**src/rtl/emu_clk_osc.sv**
```systemverilog
`default_nettype none
// ============================================================================
// Module      : emu_clk_osc
// Description : Emulated-time clock oscillator. Produces a clock whose low and
//               high phases last t_lo / t_hi units of emulated time. Each
//               emulator cycle it requests the time left in the current phase
//               (dt_req) from the timestep arbiter. It consumes the granted
//               emu_dt and toggles when the phase budget reaches zero.
// Ports       : clk_i       emulator clock (rising edge)
//               rst_n_i     synchronous active-low reset
//               en_i        oscillator enable
//               t_lo, t_hi  low / high phase durations (DT_SCALE units)
//               emu_dt      granted timestep for this cycle
//               dt_req      requested timestep (remaining phase time)
//               clk_o       emulated clock
//               rise_o      one-cycle pulse on the 0->1 edge of clk_o
//               fall_o      one-cycle pulse on the 1->0 edge of clk_o
//               emu_time_o  accumulated emulated time
//               err_o       sticky error: a grant exceeded the request
// Revision    : 1.0 - initial release
// ============================================================================
module emu_clk_osc #(
  parameter int unsigned         DT_WIDTH   = 32,
  parameter int unsigned         TIME_WIDTH = 64,
  parameter logic [DT_WIDTH-1:0] DT_MAX     = {DT_WIDTH{1'b1}}
) (
  input  logic                  clk_i,
  input  logic                  rst_n_i,
  input  logic                  en_i,
  input  logic [DT_WIDTH-1:0]   t_lo,
  input  logic [DT_WIDTH-1:0]   t_hi,
  input  logic [DT_WIDTH-1:0]   emu_dt,
  output logic [DT_WIDTH-1:0]   dt_req,
  output logic                  clk_o,
  output logic                  rise_o,
  output logic                  fall_o,
  output logic [TIME_WIDTH-1:0] emu_time_o,
  output logic                  err_o
);

  localparam logic [DT_WIDTH-1:0] C_ONE = DT_WIDTH'(1);

  typedef enum logic [1:0] {
    IDLE = 2'd0,
    LO   = 2'd1,
    HI   = 2'd2
  } state_t;

  state_t              state, state_nx;
  logic [DT_WIDTH-1:0] remaining, remaining_nx;
  logic                clk_nx, rise_nx, fall_nx, err_nx;
  logic [DT_WIDTH-1:0] eff_lo, eff_hi;

  // Zero durations become one unit so a running oscillator never stalls.
  assign eff_lo = (t_lo == '0) ? C_ONE : t_lo;
  assign eff_hi = (t_hi == '0) ? C_ONE : t_hi;

  assign dt_req = ((state == LO) || (state == HI)) ? remaining : DT_MAX;

  always_comb begin
    state_nx     = state;
    remaining_nx = remaining;
    clk_nx       = clk_o;
    rise_nx      = 1'b0;
    fall_nx      = 1'b0;
    err_nx       = err_o;
    case (state)
      IDLE: begin
        clk_nx = 1'b0;
        if (en_i) begin
          state_nx     = LO;
          remaining_nx = eff_lo;
        end
      end
      LO: begin
        // remaining is never zero here, so a zero grant simply holds it.
        if (emu_dt < remaining) begin
          remaining_nx = remaining - emu_dt;
        end else begin
          if (emu_dt > remaining) err_nx = 1'b1;
          if (en_i) begin
            state_nx     = HI;
            clk_nx       = 1'b1;
            rise_nx      = 1'b1;
            remaining_nx = eff_hi;
          end else begin
            // Disabled: the pending rise is dropped and we park low.
            state_nx     = IDLE;
            clk_nx       = 1'b0;
            remaining_nx = '0;
          end
        end
      end
      HI: begin
        if (emu_dt < remaining) begin
          remaining_nx = remaining - emu_dt;
        end else begin
          if (emu_dt > remaining) err_nx = 1'b1;
          clk_nx  = 1'b0;
          fall_nx = 1'b1;
          if (en_i) begin
            state_nx     = LO;
            remaining_nx = eff_lo;
          end else begin
            state_nx     = IDLE;
            remaining_nx = '0;
          end
        end
      end
      default: begin
        state_nx     = IDLE;
        clk_nx       = 1'b0;
        remaining_nx = '0;
      end
    endcase
  end

  always_ff @(posedge clk_i) begin
    if (!rst_n_i) begin
      state      <= IDLE;
      remaining  <= '0;
      clk_o      <= 1'b0;
      rise_o     <= 1'b0;
      fall_o     <= 1'b0;
      err_o      <= 1'b0;
      emu_time_o <= '0;
    end else begin
      state      <= state_nx;
      remaining  <= remaining_nx;
      clk_o      <= clk_nx;
      rise_o     <= rise_nx;
      fall_o     <= fall_nx;
      err_o      <= err_nx;
      // Emulated time advances in every state and wraps naturally.
      emu_time_o <= emu_time_o + TIME_WIDTH'(emu_dt);
    end
  end

endmodule
`default_nettype wire

```
**config.mk**
```make
export PLATFORM = ihp-sg13g2
export DESIGN_NAME = emu_clk_osc
export DESIGN_NICKNAME = d
export VERILOG_FILES = /design/src/rtl/emu_clk_osc.sv
export SDC_FILE = /design/constraint.sdc
export NUM_CORES = 1
export LEC_CHECK = 0
export BUFFER_PORTS_ARGS = -buffer_cell sg13g2_buf_2
export CAP_MARGIN = 0
export CORE_MARGIN = 35
export CORE_UTILIZATION = 30
export CTS_CLUSTER_SIZE = 4
export DETAILED_ROUTE_END_ITERATION = 12
export GPL_ROUTABILITY_DRIVEN = 0
export HOLD_SLACK_MARGIN = 0.08
export PLACE_DENSITY = 0.57
export SLEW_MARGIN = 20
export SYNTH_ARGS = -nofsm -noshare
export SYNTH_HDL_FRONTEND = slang
export SYNTH_SLANG_ARGS = --single-unit
```
**constraint.sdc**
```tcl
create_clock -name clk_i -period 2.6 [get_ports clk_i]
set_input_delay 0.13 -clock clk_i [delete_from_list [all_inputs] [get_ports clk_i]]
set_output_delay 0.13 -clock clk_i [all_outputs]
set_load 0.02 [all_outputs]
```
==> summary.txt, run 1 <==
Run status
  – Failing checks: max-fanout violations
  – Status: finished with violations

Timing
  – Worst Tran Pin Value: 372.1 ps
  – Setup TNS: 0 ps
  – Finish-stage setup viols: 0
  – Final Hold Viols: 0
  – Max-fanout violation count: 1
  – Post-route setup slack: 154.2 ps
  – Fin Hold WS: 100.3 ps
  – Tcrit/Tclk final: 94.07%
  – Relative slew slack: 85.16%
  – Clk_skew: 6.541 ps
  – Final Max Tran Viols: 0
  – Minimum clock period: 2446 ps
  – RSZ-0062 raised after global routing: false
  – Fmax: 0.4089 GHz

Worst setup path
  – Worst path cell trace: xor2_1, nor4_1, nand3_1, buf_4, or2_1, o21ai_1, or3_1, a21oi_1, o21ai_1, buf_1, and4_1, buf_2, buf_2, nand2_1, o21ai_1
  – Slowest CP cell: nor4_1
  – CP most frequent cell: o21ai_1
  – Crit path DAT: 2600 ps
  – Critical Path Fanout Max: 8
  – Worst setup SP type: flip-flop
  – CP Data Required Time: 2750 ps
  – Critical path capture point type: flip-flop
  – Critical path's largest stage delay: 230 ps
  – Kind of critical path: reg2reg

Layout
  – Proportion of layout cells with a drive suffix above 1: 15.53%
  – Area of the multi-input gates: 0.009453 mm^2
  – Post-route cell area: 0.01957 mm^2
  – Area Growth Syn to Fin: 25.88%
  – Register area: 0.004997 mm^2
  – Most frequent cells in the layout: 206 x buf_2, 122 x o21ai_1, 109 x nor2_1
  – Layout net count: 1649
  – Most common cell after layout, fill and taps aside: buf_2
  – Diodes inserted: 0
  – Layout fillers: 3369

GRT
  – Global-route wire length before repair: 69.82 mm
  – Largest net degree at the start of global routing: 17
  – Vias in the first global route: 9232
  – Initial antenna violation count: 0
  – Tot GR Track Use: 6.976%
  – Overflow after GRT: 0

CTS
  – Clk sinks: 102
  – Cts bufs inserted: 17
  – Max Root-Sink Buffers: 2
  – Worst-Skew Late Latency: 310 ps
  – CTS clk-pin slew, worst paths: 30 ps
  – Max H-tree Level: 4
  – Clock Root Buffer: buf_8
  – CTS tree: built

Die
  – Starting Density: 30.64%
  – # Taps: 0
  – Total core area: 0.05074 mm^2
  – I/O pin count: 199
  – Core Rows: 59
  – Die area: 0.08859 mm^2
  – Chip Height: 297.6 um
  – Die Wd: 297.6 um

Detailed routing
  – First drt pass iteration count: 5
  – Vias/cell: 5.931
  – Total Wirelength: 48.56 mm
  – Post-DRT Antenna Nets: 0
  – WL/cell: 31.17 um
  – Vias: 9240
  – DRC Markers: 0
  – DR iter-0 viols: 529

Yosys
  – Top FF cell, synth: dfrbpq_1
  – Syn Inst Count: 1181
  – Seq/Total Area, Yosys: 32.15%
  – Yosys cell types: 36
  – Synthesized flop and latch total: 102
  – Mapped cell area: 0.01555 mm^2
  – Ys Warns: 1
  – Syn avg cell area: 13.16 um^2

Place
  – Dpl cell area: 0.01796 mm^2
  – Hpwl dp: 40.93 mm
  – Port Buffer Count: 198
  – Pre-CTS setup slack: 89.79 ps

Worst hold path
  – Worst Hold Class: in2reg

Power and ir drop
  – Peak supply drop: 4.821 mV
  – Cell leakage power: 2.026 uW
  – Power Density: 324.2 mW/mm^2

Flow run
  – Max Cap Viol: 0
stage by stage:
| step | total power, uW | cells | utilization (%) |
|---|---|---|---|
| 2_1_floorplan | 4146 | 1282 | - |
| 3_3_place_gp | 4808 | 1480 | 35.39 |
| 3_5_place_dp | 4832 | 1480 | 35.39 |
| 4_1_cts | 6388 | 1551 | 38.39 |
| 5_1_grt | 6703 | 1558 | 38.56 |
| 6_report | 6344 | 1558 | 38.56 |
repair_timing:
action / 4_1_cts / 5_1_grt
hold buffers: 44 / 1
endpoints found under the setup margin: 0 / 34
resized for setup: 0 / 6
setup buffers: 0 / 6
hold endpoints to repair: 26 / 1
per-layer routing:
| metal | routed length [um] | track usage, % |
|---|---|---|
| Metal2 | 25720 | 17.19 |
| Metal3 | 21240 | 11.21 |
| Metal4 | 1577 | 0.07096 |
| Metal5 | 17 | 0 |
critical path: cells and delay by family (launching register included):
family                 cells  cell delay (ps)
XOR/XNOR                   1              120
AND/OR/NAND/NOR            6              920
AO/OA/AOI/OAI              4              550
buffers and inverters      4              530
flip-flops                 1              190
kinds of logic after synthesis:
| logic type | Yosys count | synth area share, % |
|---|---|---|
| other | 1 | 0.04669 |
| XOR/XNOR | 136 | 12.70 |
| flip-flops | 102 | 32.15 |
| buffers and inverters | 145 | 7.132 |
| AND/OR/NAND/NOR | 486 | 27.73 |
| multiplexers | 4 | 0.4669 |
| AO/OA/AOI/OAI | 307 | 19.78 |
registers in the layout, indices dropped and copies added, names as in the netlist:
name        count
emu_time_o     64
remaining      32
state           2
clk_o           1
err_o           1
fall_o          1
rise_o          1
power by group:
part,internal [uW],total (uW),switching (uW)
combinational,894,2100,1210
sequential,2500,2750,254
clock,934,1490,553
area by class of cell:
class | instances | share of cell area, %
flip-flops and latches | 102 | 25.54
repair buffers | 340 | 16.76
tie cells | 102 | 3.783
clock buffers | 17 | 3.829
multi-input cells | 933 | 48.31
inverters | 54 | 1.502
clock inverters | 10 | 0.2782
synth_stat cells, types with 5 or more instances:
| library cell | n | area share, % |
|---|---|---|
| or3_1 | 5 | 0.41 |
| nor2_1 | 110 | 5.1 |
| a21o_1 | 20 | 1.6 |
| nand2_1 | 90 | 4.2 |
| and3_1 | 17 | 1.4 |
| xnor2_1 | 79 | 7.4 |
| buf_2 | 12 | 0.70 |
| xor2_1 | 57 | 5.3 |
| nor3_1 | 24 | 1.4 |
| a21oi_1 | 103 | 6.0 |
| nor4_1 | 25 | 1.8 |
| and2_1 | 28 | 1.6 |
| buf_4 | 7 | 0.65 |
| nand3_1 | 28 | 1.6 |
| buf_1 | 67 | 3.1 |
| nand2b_1 | 66 | 3.9 |
| nand4_1 | 23 | 1.6 |
| or2_1 | 15 | 0.88 |
| o21ai_1 | 122 | 7.1 |
| inv_1 | 54 | 1.9 |
| dfrbpq_1 | 102 | 32 |
| a221oi_1 | 28 | 2.6 |
| buf_8 | 5 | 0.76 |
| a22oi_1 | 33 | 2.3 |
| nor2b_1 | 39 | 2.3 |
path summary, 6_finish.rpt:
kind / startpoint / end / slack [ps] / depth (start not counted)
worst max-delay path: remaining[14] / remaining[16] / 150 / 15
worst min-delay path: t_lo[24] / remaining[24] / 100 / 3
worst max register to register: remaining[14] / remaining[16] / 150 / 15
worst min register to register: err_o / err_o / 280 / 2
Note: power is estimated with default switching activity, not from simulation.
==> inputs of run 2 (changes only) <==
- CORE_ASPECT_RATIO: unset -> 0.7
- PLACE_DENSITY: 0.57 -> 0.59
- clock period: 2.6 -> 2.2 ns (I/O delays scaled with it)
==> run 2 against run 1 <==
  * Global-route usage increased by 0.27 points
  * Power grew 24%
  * Fmax increased by 10%
  * The flow finishes with violations (max-fanout violations, negative setup slack)
  * First-iteration DRC count increased by 20%
  * Sequential power grew 17%
  * Critical endpoint is now emu_time_o[62]
  * Clock power up 17%
  * Hold slack lost 4.1 ps
  * Clock skew up 1.5 ps
  * Critical path depth shrank 2
  * Sequential share of layout area decreased by 2.2 points
  * Via count grew 5.7%
  * Largest power group unchanged
==> summary.txt, run 2 (synthesis gave the netlist of run 1 again) <==
Die
  – # Taps: 0
  – Chip Height: 260.5 um
  – I/O pin count: 199
  – Starting Density: 30.89%
  – Die Wd: 342.1 um
  – Total core area: 0.05032 mm^2
  – Core Rows: 49
  – Die area: 0.08910 mm^2

Timing
  – Finish-stage setup viols: 4
  – RSZ-0062 raised after global routing: true
  – Clk_skew: 8.020 ps
  – Final Max Tran Viols: 0
  – Minimum clock period: 2221 ps
  – Worst Tran Pin Value: 408.5 ps
  – Tcrit/Tclk final: 100.9%
  – Post-route setup slack: -20.84 ps
  – Fmax: 0.4503 GHz
  – Final Hold Viols: 0
  – Relative slew slack: 83.71%
  – Max-fanout violation count: 1

GRT
  – Global-route wire length before repair: 73.29 mm
  – Largest net degree at the start of global routing: 17
  – Initial antenna violation count: 0
  – Overflow after GRT: 0
  – Tot GR Track Use: 7.245%
  – Vias in the first global route: 9906

Place
  – Pre-CTS setup slack: -334.7 ps
  – Port Buffer Count: 198
  – Dpl cell area: 0.01875 mm^2
  – Hpwl dp: 42.78 mm

Worst setup path
  – Critical path's largest stage delay: 230 ps
  – Worst setup SP type: flip-flop
  – Critical path capture point type: flip-flop
  – CP Data Required Time: 2390 ps
  – Worst path cell trace: nand4_1, nor4_2, and4_2, and3_2, and4_2, and4_1, and4_2, and3_1, and4_2, buf_2, nand2_2, xor2_1, nor2_1
  – CP most frequent cell: and4_2
  – Crit path max-delay family: simple AND/OR/NAND/NOR gates
  – Critical Path Fanout Max: 3
  – Crit path DAT: 2410 ps
  – Buf/Inv on CP: 1
  – Kind of critical path: reg2reg
  – Slowest CP cell: and4_2

Detailed routing
  – DR iter-0 viols: 633
  – Post-DRT Antenna Nets: 0
  – DRC Markers: 0
  – Total Wirelength: 51.88 mm
  – Vias/cell: 5.728
  – Vias: 9767
  – WL/cell: 30.43 um
  – First drt pass iteration count: 4

CTS
  – Clk sinks: 102
  – Clock Root Buffer: buf_8
  – CTS tree: built
  – Max H-tree Level: 4
  – Cts bufs inserted: 17
  – CTS clk-pin slew, worst paths: 30 ps
  – Worst-Skew Late Latency: 310 ps
  – Max Root-Sink Buffers: 2

Run status
  – Status: finished with violations
  – Failing checks: max-fanout violations, negative setup slack

Power and ir drop
  – Peak supply drop: 4.470 mV
  – Power Density: 366.3 mW/mm^2
  – Cell leakage power: 1.916 uW

Layout
  – Area Growth Syn to Fin: 38.26%
  – Register area: 0.005015 mm^2
  – Proportion of layout cells with a drive suffix above 1: 20.47%
  – Largest regs: emu_time_o: 64 flops, remaining: 32 flops, state: 2 flops
  – Most frequent cells in the layout: 236 x buf_2, 170 x buf_1, 122 x o21ai_1, 108 x nor2_1, 102 x tiehi
  – Top reg by flops: emu_time_o
  – Layout net count: 1796
  – Diodes inserted: 0
  – Max FFs per register: 64
  – Most common cell after layout, fill and taps aside: buf_2
  – Post-route cell area: 0.02149 mm^2
  – Area of the multi-input gates: 0.009678 mm^2
  – Final core utilization: 42.71%
  – Layout fillers: 3215

Flow run
  – Max Cap Viol: 0

Worst hold path
  – Worst Hold Class: in2reg
[run 2: cell types whose count changed in the layout (fill, tap and decap cells not counted), moves of 6 or more]
cell / before / now
nor4_2: 2 / 8
buf_1: 86 / 170
nor4_1: 25 / 19
dfrbpq_1: 102 / 92
nand2_1: 90 / 79
a21oi_2: 2 / 15
dfrbpq_2: 0 / 10
buf_8: 2 / 22
buf_2: 206 / 236
nand2_2: 0 / 11
dlygate4sd3_1: 45 / 53
a21oi_1: 102 / 89
[run 2: routing by layer]
metal	global-route usage (%)	wire, um	part of all wire [%]	vias to the layer above
Metal5	0	0	0	-
Metal4	0.2234	1890	3.6	0
Metal3	12.53	23810	46	245
Metal2	16.59	26180	50	4457
Metal1	-	-	-	5065
[run 2: final timing paths]
path	start	to	cells past startpoint	slack (ps)
hold / removal	t_lo[25]	remaining[25]	3	100
setup / recovery	emu_time_o[38]	emu_time_o[62]	13	-20
hold reg to reg	err_o	err_o	2	290
setup reg to reg	emu_time_o[38]	emu_time_o[62]	13	-20
[run 2: timing repair]
action	4_1_cts	5_1_grt
gates resized for setup	18	91
endpoints found under the setup margin	72	84
hold buffers	53	0
pin swaps	27	85
hold endpoints to repair	31	0
setup buffers	24	38
[run 2: layout make-up]
| type | count | area share (%) |
|---|---|---|
| multi-input cells | 933 | 45.03 |
| flip-flops and latches | 102 | 23.33 |
| repair buffers | 487 | 23.08 |
| clock buffers | 17 | 3.486 |
| tie cells | 102 | 3.444 |
| inverters | 54 | 1.376 |
| clock inverters | 10 | 0.2532 |
[run 2: worst reg2reg max path, stage delays in order (launching register included)]
cell	delay, ps
dfrbpq_2	190
nand4_1	180
nor4_2	140
and4_2	230
and3_2	150
and4_2	200
and4_1	170
and4_2	200
and3_1	160
and4_2	210
buf_2	80
nand2_2	50
xor2_1	100
nor2_1	60
[run 2: report_power, final]
part           internal [uW]  switching [uW]  total, uW
clock network           1100             632       1740
registers               2960             252       3210
logic                   1300            1630       2930
[run 2: per-stage QoR]
stage	instances	hold slack (ps)	total power [uW]	setup TNS, ps
floorplan	1282	217.9	4900	-175.1
detailed placement	1568	281.6	5842	-9134
global placement	1568	278.5	5805	-7721
CTS	1671	80.23	7745	-52.38
global route	1705	86.24	8287	-5456
finish	1705	96.17	7874	-39.76
==> inputs of run 3 (changes only) <==
- MAX_ROUTING_LAYER: unset -> Metal4
==> run 3 against run 2 <==
  * The flow still finishes with violations (max-fanout violations, negative setup slack)
  * Final cell count is the same
  * Hold slack lost 9.4 ps
  * Sequential share of layout area is essentially flat
  * Sequential power is essentially flat
  * Combinational power is essentially flat
  * Count of clock-buffer cells in the layout is the same
  * Critical path depth grew 1
  * Power is essentially flat
  * First-iteration DRC count shrank 1.3%
  * Wire length shrank 0.23%
  * Flip-flop and latch count is the same
==> summary.txt, run 3 (synthesis gave the netlist of run 1 again) <==
Timing
  – Worst Tran Pin Value: 469.0 ps
  – Fin Hold WS: 86.78 ps
  – Post-route setup slack: -15.50 ps
  – Finish-stage setup viols: 6
  – Relative slew slack: 81.29%
  – Fmax: 0.4514 GHz
  – Tcrit/Tclk final: 100.7%
  – RSZ-0062 raised after global routing: true
  – Max-fanout violation count: 1
  – Clk_skew: 10.01 ps
  – Final Max Tran Viols: 0
  – Final Hold Viols: 0
  – Minimum clock period: 2215 ps
  – Setup TNS: -55.28 ps

GRT
  – Largest net degree at the start of global routing: 17
  – Initial antenna violation count: 0
  – Overflow after GRT: 0
  – Global-route wire length before repair: 73.35 mm
  – Vias in the first global route: 9955
  – Tot GR Track Use: 9.986%

Detailed routing
  – Vias/cell: 5.731
  – Metal2 wire length: 26.31 mm
  – Total Wirelength: 51.76 mm
  – First drt pass iteration count: 5
  – DR iter-0 viols: 625
  – DRC Markers: 0
  – Metal3 wire len: 23.87 mm
  – Routed wl Metal4: 1.581 mm
  – Post-DRT Antenna Nets: 0
  – Vias: 9771
  – WL/cell: 30.36 um

Layout
  – Proportion of layout cells with a drive suffix above 1: 20.41%
  – Most frequent cells in the layout: 234 x buf_2, 172 x buf_1, 122 x o21ai_1, 108 x nor2_1, 102 x tiehi
  – Diodes inserted: 0
  – Most common cell after layout, fill and taps aside: buf_2
  – Area Growth Syn to Fin: 38.14%
  – Layout net count: 1796
  – Max FFs per register: 64
  – Top reg by flops: emu_time_o
  – Largest regs: emu_time_o: 64 flops, remaining: 32 flops, state: 2 flops

Die
  – Total core area: 0.05032 mm^2
  – Die Wd: 342.1 um
  – Core Rows: 49
  – Starting Density: 30.89%
  – # Taps: 0
  – I/O pin count: 199
  – Die area: 0.08910 mm^2
  – Chip Height: 260.5 um

Power and ir drop
  – Cell leakage power: 1.918 uW
  – Peak supply drop: 4.470 mV
  – Power Density: 366.3 mW/mm^2

Worst setup path
  – Worst path cell trace: xor2_1, nor4_2, nand3_1, buf_4, or2_1, o21ai_1, nor3_2, buf_1, o21ai_1, a221oi_1, buf_1, nor4_2, o21ai_1, a221oi_1
  – Critical path capture point type: flip-flop
  – CP most frequent cell: o21ai_1
  – CP Data Required Time: 2370 ps
  – Kind of critical path: reg2reg
  – Critical path's largest stage delay: 220 ps
  – Critical Path Fanout Max: 3
  – Worst setup SP type: flip-flop
  – Crit path DAT: 2390 ps
  – Slowest CP cell: a221oi_1

Flow run
  – Max Cap Viol: 0

Place
  – Hpwl dp: 42.78 mm
  – Port Buffer Count: 198
  – Pre-CTS setup slack: -334.7 ps

CTS
  – Cts bufs inserted: 17
  – CTS clk-pin slew, worst paths: 30 ps
  – CTS tree: built
  – Max H-tree Level: 4
  – Clock Root Buffer: buf_8
  – Max Root-Sink Buffers: 2
  – Clk sinks: 102
  – Worst-Skew Late Latency: 310 ps

Run status
  – Failing checks: max-fanout violations, negative setup slack
  – Status: finished with violations

Worst hold path
  – Worst Hold Class: in2reg
## run 3: final cells by class
class	count	area, um^2
Multi-Input combinational cell	933	9685
Sequential cell	102	5015
Clock buffer	17	749.3
Inverter	54	295.7
Clock inverter	10	54.43
Fill cell	3211	28850
Timing Repair Buffer	487	4935
Tie cell	102	740.3
## run 3: routing by layer
layer	vias up	GRT usage [%]	share of wire [%]
Metal1	5063	-	-
Metal2	4457	16.59	51
Metal3	251	12.59	46
Metal4	0	0.1629	3.1
Metal5	-	-	0
## run 3: repair_timing
action | 4_1_cts | 5_1_grt
hold endpoints to repair | 31 | 0
setup buffers | 24 | 38
endpoints found under the setup margin | 72 | 84
pin swaps | 27 | 87
hold buffers | 53 | 0
resized for setup | 18 | 89
## run 3: path summary, 6_finish.rpt
check,from,to,slack [ps],cells after the start
worst min register to register,err_o,err_o,280,2
worst max register to register,remaining[16],remaining[3],-20,14
worst max-delay path,remaining[16],remaining[3],-20,14
worst min-delay path,t_lo[22],remaining[22],90,3
## run 3: worst max-delay path, delay by kind of cell (launching register included)
kind                   cells  cell delay (ps)
AO/OA/AOI/OAI              5              830
AND/OR/NAND/NOR            5              630
buffers and inverters      3              310
flip-flops                 1              190
XOR/XNOR                   1              130
## run 3: per-stage QoR
stage	power [uW]	instances	util, %	instance area (um^2)
floorplan	4900	1282	-	16290
global placement	5805	1568	37.26	18750
detailed placement	5842	1568	37.26	18750
CTS	7745	1671	41.15	20710
global route	8285	1705	42.68	21480
finish	7866	1705	42.68	21480
## run 3: power by group
| group | switching (uW) | total (uW) | internal, uW |
|---|---|---|---|
| sequential | 253 | 3210 | 2960 |
| combinational | 1620 | 2920 | 1300 |
| clock | 628 | 1730 | 1100 |
